File: src/rtl/reg_scan_display.sv
// reg_scan_display: read-side sequencer for the 16x4 register bank.
// Sweeps port A through the lower half of the bank and port B through the
// upper half in lock-step, captures each pair and shows the captured
// addresses/data on a 4-digit multiplexed active-low seven-segment display.
module reg_scan_display #(
  parameter int AW      = 4,
  parameter int DW      = 4,
  parameter int DWELL   = 4,
  parameter int REFRESH = 4
) (
  input  logic          clk,
  input  logic          rst,
  input  logic          en,
  output logic [AW-1:0] addrRa,
  output logic [AW-1:0] addrRb,
  input  logic [DW-1:0] datOutRa,
  input  logic [DW-1:0] datOutRb,
  output logic          pair_valid,
  output logic          scan_done,
  output logic [6:0]    SSeg,
  output logic [3:0]    An
);

  localparam int NP = 1 << (AW - 1);
  localparam int CW = (DWELL > 1) ? $clog2(DWELL) : 1;
  localparam int RW = (REFRESH > 1) ? $clog2(REFRESH) : 1;

  localparam logic [AW-1:0] NP_A    = AW'(NP);
  localparam logic [AW-1:0] LAST_A  = AW'(NP - 1);
  localparam logic [CW-1:0] DW_LAST = CW'(DWELL - 1);
  localparam logic [RW-1:0] RF_LAST = RW'(REFRESH - 1);

  typedef enum logic [1:0] {
    S_IDLE  = 2'd0,
    S_ADDR  = 2'd1,
    S_CAPT  = 2'd2,
    S_DWELL = 2'd3
  } state_t;

  state_t        state_r;
  logic [AW-1:0] idx_r;
  logic [AW-1:0] idx_inc_s;
  logic [CW-1:0] dwell_cnt_r;
  logic [DW-1:0] cap_ra_r;
  logic [DW-1:0] cap_rb_r;
  logic [AW-1:0] cap_aa_r;
  logic [AW-1:0] cap_ab_r;
  logic [RW-1:0] ref_cnt_r;
  logic [1:0]    dsel_r;
  logic [3:0]    nib_s;
  logic [3:0]    an_s;
  logic [6:0]    seg_s;

  // Active-low hex to seven-segment decode, bit order {g,f,e,d,c,b,a}.
  function automatic logic [6:0] hex7(input logic [3:0] v);
    logic [6:0] s;
    case (v)
      4'h0:    s = 7'b1000000;
      4'h1:    s = 7'b1111001;
      4'h2:    s = 7'b0100100;
      4'h3:    s = 7'b0110000;
      4'h4:    s = 7'b0011001;
      4'h5:    s = 7'b0010010;
      4'h6:    s = 7'b0000010;
      4'h7:    s = 7'b1111000;
      4'h8:    s = 7'b0000000;
      4'h9:    s = 7'b0010000;
      4'hA:    s = 7'b0001000;
      4'hB:    s = 7'b0000011;
      4'hC:    s = 7'b1000110;
      4'hD:    s = 7'b0100001;
      4'hE:    s = 7'b0000110;
      4'hF:    s = 7'b0001110;
      default: s = 7'b1111111;
    endcase
    return s;
  endfunction

  // Next pair index; only used when idx is below the last pair, so no wrap.
  always_comb begin
    idx_inc_s = idx_r + AW'(1);
  end

  // Scan FSM: addresses are set on entry to ADDR so they are valid for the
  // whole ADDR cycle; data is latched in CAPT; pair_valid marks first DWELL.
  always_ff @(posedge clk) begin
    if (rst) begin
      state_r     <= S_IDLE;
      idx_r       <= '0;
      dwell_cnt_r <= '0;
      addrRa      <= '0;
      addrRb      <= NP_A;
      cap_ra_r    <= '0;
      cap_rb_r    <= '0;
      cap_aa_r    <= '0;
      cap_ab_r    <= '0;
      pair_valid  <= 1'b0;
      scan_done   <= 1'b0;
    end else begin
      pair_valid <= 1'b0;
      scan_done  <= 1'b0;
      case (state_r)
        S_IDLE: begin
          idx_r  <= '0;
          addrRa <= '0;
          addrRb <= NP_A;
          if (en) begin
            state_r <= S_ADDR;
          end else begin
            state_r <= S_IDLE;
          end
        end
        S_ADDR: begin
          state_r <= S_CAPT;
        end
        S_CAPT: begin
          cap_ra_r    <= datOutRa;
          cap_rb_r    <= datOutRb;
          cap_aa_r    <= addrRa;
          cap_ab_r    <= addrRb;
          dwell_cnt_r <= '0;
          pair_valid  <= 1'b1;
          scan_done   <= (idx_r == LAST_A);
          state_r     <= S_DWELL;
        end
        S_DWELL: begin
          if (dwell_cnt_r == DW_LAST) begin
            if (idx_r != LAST_A) begin
              idx_r   <= idx_inc_s;
              addrRa  <= idx_inc_s;
              addrRb  <= idx_inc_s + NP_A;
              state_r <= S_ADDR;
            end else if (en) begin
              idx_r   <= '0;
              addrRa  <= '0;
              addrRb  <= NP_A;
              state_r <= S_ADDR;
            end else begin
              idx_r   <= '0;
              addrRa  <= '0;
              addrRb  <= NP_A;
              state_r <= S_IDLE;
            end
          end else begin
            dwell_cnt_r <= dwell_cnt_r + CW'(1);
          end
        end
        default: begin
          state_r <= S_IDLE;
        end
      endcase
    end
  end

  // Digit source select and anode pattern for the current digit.
  always_comb begin
    case (dsel_r)
      2'd0:    nib_s = 4'(cap_rb_r);
      2'd1:    nib_s = 4'(cap_ab_r);
      2'd2:    nib_s = 4'(cap_ra_r);
      2'd3:    nib_s = 4'(cap_aa_r);
      default: nib_s = 4'(cap_rb_r);
    endcase
    an_s  = ~(4'b0001 << dsel_r);
    seg_s = hex7(nib_s);
  end

  // Free-running display refresh; anodes and segments register together.
  always_ff @(posedge clk) begin
    if (rst) begin
      ref_cnt_r <= '0;
      dsel_r    <= 2'd0;
      An        <= 4'b1110;
      SSeg      <= 7'b1000000;
    end else begin
      if (ref_cnt_r == RF_LAST) begin
        ref_cnt_r <= '0;
        dsel_r    <= dsel_r + 2'd1;
      end else begin
        ref_cnt_r <= ref_cnt_r + RW'(1);
      end
      An   <= an_s;
      SSeg <= seg_s;
    end
  end

endmodule

File: config.mk
export PLATFORM = asap7
export DESIGN_NAME = reg_scan_display
export DESIGN_NICKNAME = d
export VERILOG_FILES = /design/src/rtl/reg_scan_display.sv
export SDC_FILE = /design/constraint.sdc
export NUM_CORES = 1
export LEC_CHECK = 0
export BUFFER_PORTS_ARGS = -buffer_cell BUFx2_ASAP7_75t_R
export CORE_MARGIN = 1
export CORE_UTILIZATION = 50
export CORNER = TC
export DETAILED_ROUTE_END_ITERATION = 8
export PLACE_DENSITY = 0.73
export SYNTH_ARGS = -nofsm -noshare
export SYNTH_HDL_FRONTEND = slang
export SYNTH_SLANG_ARGS = --single-unit
File: constraint.sdc
# times in ps, capacitances in fF
create_clock -name clk -period 520 [get_ports clk]
set_input_delay 104 -clock clk [delete_from_list [all_inputs] [get_ports clk]]
set_output_delay 104 -clock clk [all_outputs]
set_load 1 [all_outputs]
==> results of run 1 <==
Yosys cell counts (all sizes together):
library cell   n
OA31           3
NAND2          8
INV           36
AO211          5
AOI221         1
AO221          1
AND4           5
XOR2           1
AND3          10
OA211          6
NOR2           9
OA22           1
OR3            6
AND2          12
AOI211         4
OAI22          4
OA21           7
BUF           10
XNOR2          2
OR2            4
AO21           4
OR5            1
OR4            5
AOI21          1
OAI21          2
AO22           9
DFFHQN        39
worst max-delay path, cell delays in order (launching register included):
cell and delay (ps):
DFFHQNx1 98, INVx1 65, AOI211x1 29, OR4x1 57
OA22x2 33, AOI221x1 15
through the flow:
stage	total power [mW]	instances	utilization	setup slack (ps)
after floorplan	0.118	196	-	242
after global placement	0.122	269	0.578	218
after detailed placement	0.122	269	0.578	214
after CTS	0.181	277	0.597	206
after global routing	0.185	277	0.597	193
final	0.180	277	0.597	206
final timing paths:
| check | endpoint | cells past startpoint | from | slack, ps |
|---|---|---|---|---|
| hold / removal | cap_ab_r[3] | 1 | addrRb[3] | 52 |
| setup reg to reg | SSeg[3] | 5 | dsel_r[0] | 206 |
| setup / recovery | SSeg[3] | 5 | dsel_r[0] | 206 |
| hold reg to reg | cap_ab_r[3] | 1 | addrRb[3] | 52 |
power breakdown:
part           leakage [nW]  internal [mW]  switching [mW]
logic                  17.5         0.0106          0.0111
clock network          1.21         0.0304          0.0314
registers              8.58         0.0933         0.00316
total                  27.3          0.134          0.0456
cells by family after synthesis:
kind of cell / share of synthesized area
XOR/XNOR: 0.0180
buffers and inverters: 0.0979
AND/OR/NAND/NOR: 0.202
AO/OA/AOI/OAI: 0.257
flip-flops: 0.424
state kept, by name, summed over array words and instances, names as in the netlist:
name / flops
An: 4
SSeg: 7
addrRb: 4
cap_aa_r: 4
cap_ab_r: 1
cap_ra_r: 4
cap_rb_r: 4
dsel_r: 2
dwell_cnt_r: 2
idx_r: 1
pair_valid: 1
ref_cnt_r: 2
scan_done: 1
state_r: 2
per-layer routing:
metal  track usage  share of wire  up-vias  routed length, um
M1               -              -      720                  -
M2           0.129           0.40      869                165
M3           0.120           0.45       77                187
M4          0.0323           0.11       13                 45
M5          0.0181          0.032        0                 13
M6               0              0        0                  0
M7               0              0        -                  0
layout make-up:
cell class | count | share of cell area
clock inverter | 2 | 0.00478
sequential | 39 | 0.372
tap | 52 | 0.0497
clock buffer | 6 | 0.0263
timing repair buffer | 31 | 0.0740
inverter | 36 | 0.0535
multi-input combinational | 111 | 0.419
==> results.yml, run 1 <==
clock_network:
  cts_sinks: 39
  cts_buffers: 5
  clock_latency_ps: 55
  cts-hold-fix-buffers: 0
  cts.repair.resized: 0
  cts_buffer_depth: 2
  cts_tree: "done"
  cts_setup_buffers: 0
  root_buffer: "BUFx2"
  cts_max_level: 2
  clkTransAtPathRegs_ps: 39
final_layout:
  mostFrequentLayoutCell: "DFFHQNx1"
  mostFrequentLayoutCells: "DFFHQNx1, BUFx2, INVx1"
  syn2layout_area_growth_pct: 13.9
  drive_above_1_share: 0.360
  final_nets: 235
  fill_cells: 285
  diodes: 0
  stdcell_area_um2: 30.5
  multi_input_area_um2: 12.8
  seqCellArea_um2: 11.4
critical_path:
  cp_max_fo: 12
  worstSetupPathType: "reg -> reg"
  cp-start-kind: "flip-flop"
  cp.arrival_ps: 353
  worstPathRequired_ps: 560
  crit_path_end_kind: "flip-flop"
sta:
  slew_headroom: 0.678
  fin_crit_sh: 0.604
  fin_tns_setup_ps: 0
  finalHoldViolCount: 0
  fmax_ghz: 3.19
  timing.final.crit_period_ps: 314
  tightest_slew_ps: 103
  fin_skew_ps: 4.85
  rsz0062_at_grt: "no"
  drv_slew: 0
  whs_ps: 52.0
  finalSetupViolCount: 0
detailed_routing:
  via_per_inst: 6.06
  routed_wl_um: 412
  drt_iter0_drc: 21
  final_antenna_net_count: 0
  dr.pass1.iters: 3
  vias: 1679
  drcViolationCount: 0
  wl_per_cell_um: 1.49
floorplan:
  die-area_um2: 86.9
  core-area_um2: 51.2
  start_util: 0.524
  rows: 26
  fp.dieW_um: 9.32
  die_y_um: 9.32
  io_pins: 32
synth:
  synth_fp_nets: 207
  synthTopCellsByArea: "DFFHQNx1, INVx1, AO22x1"
  syn_inst: 196
  ys_ff_latch: 39
  synth.distinct_cells: 30
  syn_area_um2: 26.8
  avgSynthCellArea_um2: 0.137
  yosysSeqAreaShare: 0.424
  yosysTopAreaCell: "DFFHQNx1"
  synth_top_area_share: 0.424
  synth_warnings: 1
global_routing:
  grt_pass1_wl_um: 702
  grt-ovfl-total: 0
  grt_pass1_vias: 1628
  grt_max_degree: 15
  grtUsageTotal: 0.0612
place:
  portBuffers: 31
  dpl-instance-area_um2: 29.6
  gp_congestion: 0.545
  hpwl_um: 317
pwr:
  peakVddDrop_mv: 1.37
  p_per_area_nw_per_um2: 5890
  leakage_nw: 27.3
worst_hold_path:
  hp-class: "reg -> reg"
run:
  cap_viol_max_count: 0
status:
  status: "completed"
Power figures use the tool's default switching activity.
==> run 2, diff against run 1 <==
Settings changed: ABC_AREA from default to 1.
Clock period 520 ps to 290 ps, I/O delays scaled along.
==> run 2 against run 1 <==
- synthesized area is 7.5% higher
- hold slack worse by 34 ps
- sequential share of layout area shrank 2.3 points
- sequential power rose by 82%
- clock power increased by 49%
- first-iteration DRC count increased by 86%
- count of clock-buffer cells in the layout rose by 1
- fmax increased by 15%
- register-to-register slack worse by 190 ps
- via count rose by 3.7%
==> results.yml, run 2 <==
status:
  status: "completed"
run:
  cap_viol_max_count: 0
critical_path:
  worstSetupPathType: "reg -> reg"
  cp.arrival_ps: 313
  cp-start-kind: "flip-flop"
  worstPathRequired_ps: 329
  crit_path_end_kind: "flip-flop"
  cp_max_fo: 8
detailed_routing:
  via_per_inst: 5.65
  routed_wl_um: 424
  wl_per_cell_um: 1.38
  dr.pass1.iters: 2
  vias: 1741
  drcViolationCount: 0
  drt_iter0_drc: 39
  final_antenna_net_count: 0
synth:
  syn_area_um2: 28.8
  yosysSeqAreaShare: 0.395
  synth_top_area_share: 0.395
  avgSynthCellArea_um2: 0.130
  synth_warnings: 1
  syn_inst: 222
  synth.distinct_cells: 29
  yosysTopAreaCell: "DFFHQNx1"
  synthTopCellsByArea: "DFFHQNx1, INVx1, NOR2x1"
  ys_async_sr_fraction: 0
  synth_fp_nets: 233
  ys.flop_type: "DFFHQNx1"
  ys_ff_latch: 39
  yosys-top-cells-count: "INVx1, DFFHQNx1, NOR2x1"
  synth.most_common_cell: "INVx1"
sta:
  tightest_slew_ps: 104
  slew_headroom: 0.674
  fmax_ghz: 3.66
  fin_crit_sh: 0.943
  drv_slew: 0
  fin_skew_ps: 4.82
  setup_ws_ps: 16.5
  timing.final.crit_period_ps: 274
  fin_tns_setup_ps: 0
  rsz0062_at_grt: "no"
  finalSetupViolCount: 0
  finalHoldViolCount: 0
floorplan:
  start_util: 0.523
  fp.dieW_um: 9.59
  die_y_um: 9.59
  core-area_um2: 55.1
  io_pins: 32
  rows: 27
  die-area_um2: 92.0
final_layout:
  drive_above_1_share: 0.311
  final_nets: 264
  mostFrequentLayoutCell: "INVx1"
  regMostFlops: "SSeg"
  fill_cells: 314
  mostFrequentLayoutCells: "INVx1, DFFHQNx1, BUFx2"
  syn2layout_area_growth_pct: 13.1
  diodes: 0
  largest_reg_flops: 7
place:
  hpwl_um: 348
  gp_congestion: 0.548
  portBuffers: 31
  place_ws_ps: 21.2
global_routing:
  grtUsageTotal: 0.0642
  grt-ovfl-total: 0
  grt_pass1_vias: 1645
  grt_max_degree: 16
  grt_pass1_wl_um: 732
pwr:
  leakage_nw: 29.6
  p_per_area_nw_per_um2: 9910
  peakVddDrop_mv: 2.03
clock_network:
  cts-hold-fix-buffers: 0
  cts_tree: "done"
  cts.repair.resized: 0
  cts_max_level: 2
  cts_setup_buffers: 0
  cts_buffers: 5
  clkTransAtPathRegs_ps: 37
  clock_latency_ps: 54
  root_buffer: "BUFx2"
  cts_sinks: 39
  cts_buffer_depth: 2
worst_hold_path:
  hp-class: "in -> reg"
run 2: layout make-up:
| cell class | count | area, um2 | share of cell area |
|---|---|---|---|
| sequential | 39 | 11.4 | 0.349 |
| inverter | 48 | 2.35 | 0.0721 |
| timing repair buffer | 33 | 2.49 | 0.0765 |
| tap | 54 | 1.57 | 0.0483 |
| clock inverter | 1 | 0.0729 | 0.00224 |
| clock buffer | 7 | 0.685 | 0.0210 |
| multi-input combinational | 126 | 14.0 | 0.431 |
run 2: where the power goes:
part / internal [mW] / switching [mW]
sequential: 0.170 / 0.00526
combinational: 0.0218 / 0.0337
clock: 0.0396 / 0.0527
run 2: critical path, stage by stage, from the launching register on:
cell and delay [ps]:
DFFHQNx1 101, NOR2x2 38, AOI22x1 29, NAND2x2 28, INVx6 18, AND2x4 21, NAND2x1 8, AOI21x1 11
run 2: worst paths after layout:
path          startpoint           to  cells past startpoint  slack (ps)
min reg2reg    addrRb[3]    addrRb[3]                      1          52
max            dsel_r[1]      SSeg[5]                      7          16
max reg2reg    dsel_r[1]      SSeg[5]                      7          16
min          datOutRa[3]  cap_ra_r[3]                      2          19
run 2: cell families (layout without fill, tap and decap cells):
group                  after synthesis  after routing  share of synthesized area
buffers and inverters               57             89                      0.118
flip-flops                          39             39                      0.395
AO/OA/AOI/OAI                       48             48                      0.203
AND/OR/NAND/NOR                     78             78                      0.284
run 2: per-stage QoR:
stage                     power (mW)  cell area [um2]  std cells  hold WS, ps   util
after floorplan                0.230             28.8        222         51.6      -
after global placement         0.238             31.8        300         52.8  0.577
after detailed placement       0.238             31.8        300         54.3  0.577
after CTS                      0.324             32.6        308         17.3  0.591
after global routing           0.332             32.6        308         13.8  0.591
final                          0.323             32.6        308         18.5  0.591
run 2: routing by layer:
metal	wire length (um)	track usage	share of wire	vias to the layer above
M2	183	0.145	0.43	905
M3	184	0.112	0.43	65
M7	0	0	0	-
M6	0	0	0	0
M1	-	-	-	751
M4	38	0.0356	0.090	20
M5	16	0.0253	0.038	0
==> run 3, diff against run 2 <==
Settings changed: BUFFER_PORTS_ARGS -buffer_cell BUFx2_ASAP7_75t_R to -buffer_cell BUFx4_ASAP7_75t_R.
==> run 3 against run 2 <==
- final cell count up 0.32%
- global-route usage about the same
- critical path depth rose by 3
- combinational power increased by 5.6%
- count of clock-buffer cells in the layout decreased by 1
- critical endpoint unchanged
- largest power group unchanged
==> results.yml, run 3 (synthesis results as in run 2) <==
floorplan:
  io_pins: 32
  die-area_um2: 92.0
  core-area_um2: 55.1
  die_y_um: 9.59
  start_util: 0.523
  fp.dieW_um: 9.59
  rows: 27
clock_network:
  cts_sinks: 39
  clkTransAtPathRegs_ps: 40
  cts-hold-fix-buffers: 0
  root_buffer: "BUFx2"
  cts_max_level: 2
  cts_setup_buffers: 0
  cts_buffer_depth: 2
  clock_latency_ps: 55
  cts_tree: "done"
  cts_buffers: 5
  cts.repair.resized: 0
status:
  status: "completed"
sta:
  slew_headroom: 0.696
  finalHoldViolCount: 0
  timing.final.crit_period_ps: 249
  fin_crit_sh: 0.860
  drv_slew: 0
  fin_skew_ps: 5.20
  tightest_slew_ps: 97.1
  rsz0062_at_grt: "no"
  finalSetupViolCount: 0
  fmax_ghz: 4.01
  fin_tns_setup_ps: 0
global_routing:
  grt-ovfl-total: 0
  grt_pass1_wl_um: 733
  grt_max_degree: 16
  grt_pass1_vias: 1657
  grtUsageTotal: 0.0641
critical_path:
  worst_path_largest_cell_delay_ps: 56
  cp.arrival_ps: 293
  reg2reg_slack_ps: 41
  crit_path_end_kind: "flip-flop"
  cpLargestDelayFamily: "simple AND/OR/NAND/NOR gates"
  cp_slowest_cell: "DFFHQNx1"
  path_buf_inv: 3
  worstPathRequired_ps: 333
  cp_max_fo: 7
  ff2ff_path_depth: 10
  r2r_end: "SSeg[5]"
  startpoint: "dsel_r[1]"
  crit_cells: 10
  worstSetupPathType: "reg -> reg"
  r2r_start: "dsel_r[1]"
  cp-start-kind: "flip-flop"
  crit_chain: "BUFx3, INVx4, NAND2x2, NOR2x2, INVx2, NAND2x2, NAND2x1, AND2x4, NAND2x1, AOI21x1"
worst_hold_path:
  hp-class: "in -> reg"
  min_from: "datOutRa[3]"
  hold_path_end: "cap_ra_r[3]"
  holdPathStages: 2
pwr:
  swShare: 0.276
  peakVddDrop_mv: 3.43
  p_per_area_nw_per_um2: 10200
  p_clk_frac: 0.321
  combPwrFrac: 0.171
  leakage_nw: 32.7
  internal-power_uw: 249
  pwr-share-seq: 0.508
  switchingPower_uw: 94.9
final_layout:
  post-route-util: 0.612
  syn2layout_area_growth_pct: 17.2
  drive_above_1_share: 0.314
  final_nets: 265
  largest_reg_flops: 7
  regMostFlops: "SSeg"
  diodes: 0
  mostFrequentLayoutCell: "INVx1"
  mostFrequentLayoutCells: "INVx1, DFFHQNx1, BUFx4"
detailed_routing:
  dr.pass1.iters: 2
  vias: 1739
  drcViolationCount: 0
  final_antenna_net_count: 0
  wl_per_cell_um: 1.42
  routed_wl_um: 440
  drt_iter0_drc: 21
  via_per_inst: 5.63
run:
  cap_viol_max_count: 0
place:
  portBuffers: 31
  hpwl_um: 363
  gp_congestion: 0.540
-- run 3: cell type report --
class,instances,area (um2)
clock buffers,6,0.802
clock inverters,2,0.146
fillers,291,21.4
inverters,48,2.35
multi-input cells,126,14.0
flip-flops and latches,39,11.4
well taps,54,1.57
repair buffers,34,3.48
-- run 3: layer usage --
| metal | GRT usage | vias up | wire length, um |
|---|---|---|---|
| M7 | 0 | - | 0 |
| M6 | 0 | 0 | 0 |
| M5 | 0.0286 | 0 | 19 |
| M4 | 0.0292 | 20 | 37 |
| M3 | 0.115 | 64 | 198 |
| M2 | 0.144 | 902 | 185 |
| M1 | - | 753 | - |
-- run 3: worst register-to-register path, delay by kind of cell, from the launching register on --
family	cells	stage delay, ps
and+or+nand+nor	6	111
buffers and inverters	3	60
DFF	1	56
AOI/OAI and AO/OA	1	12
-- run 3: stage by stage --
stage | setup slack, ps | hold slack [ps] | cell area, um2 | power (mW) | std cells
6_report | 40.6 | 25.4 | 33.8 | 0.344 | 309
5_1_grt | 32.5 | 21.6 | 33.8 | 0.353 | 309
4_1_cts | 41.3 | 23.7 | 33.8 | 0.345 | 309
3_5_place_dp | 41.1 | 54.1 | 32.8 | 0.241 | 301
3_3_place_gp | 44.5 | 52.8 | 32.8 | 0.241 | 301
2_1_floorplan | 55.9 | 51.6 | 28.8 | 0.230 | 222
-- run 3: worst max-delay path by stage --
stage / end / slack (ps)
finish: SSeg[5] / 41
global route: SSeg[5] / 33
global placement: SSeg[5] / 44
detailed placement: SSeg[5] / 41
floorplan: SSeg[3] / 56
CTS: SSeg[5] / 41
-- run 3: power groups by stage --
stage               clock network [mW]  registers, mW  logic [mW]
global placement                     0          0.182      0.0586
finish                           0.110          0.175      0.0586
global route                     0.116          0.175      0.0616
floorplan                            0          0.182      0.0484
detailed placement                   0          0.182      0.0588
CTS                              0.112          0.175      0.0589
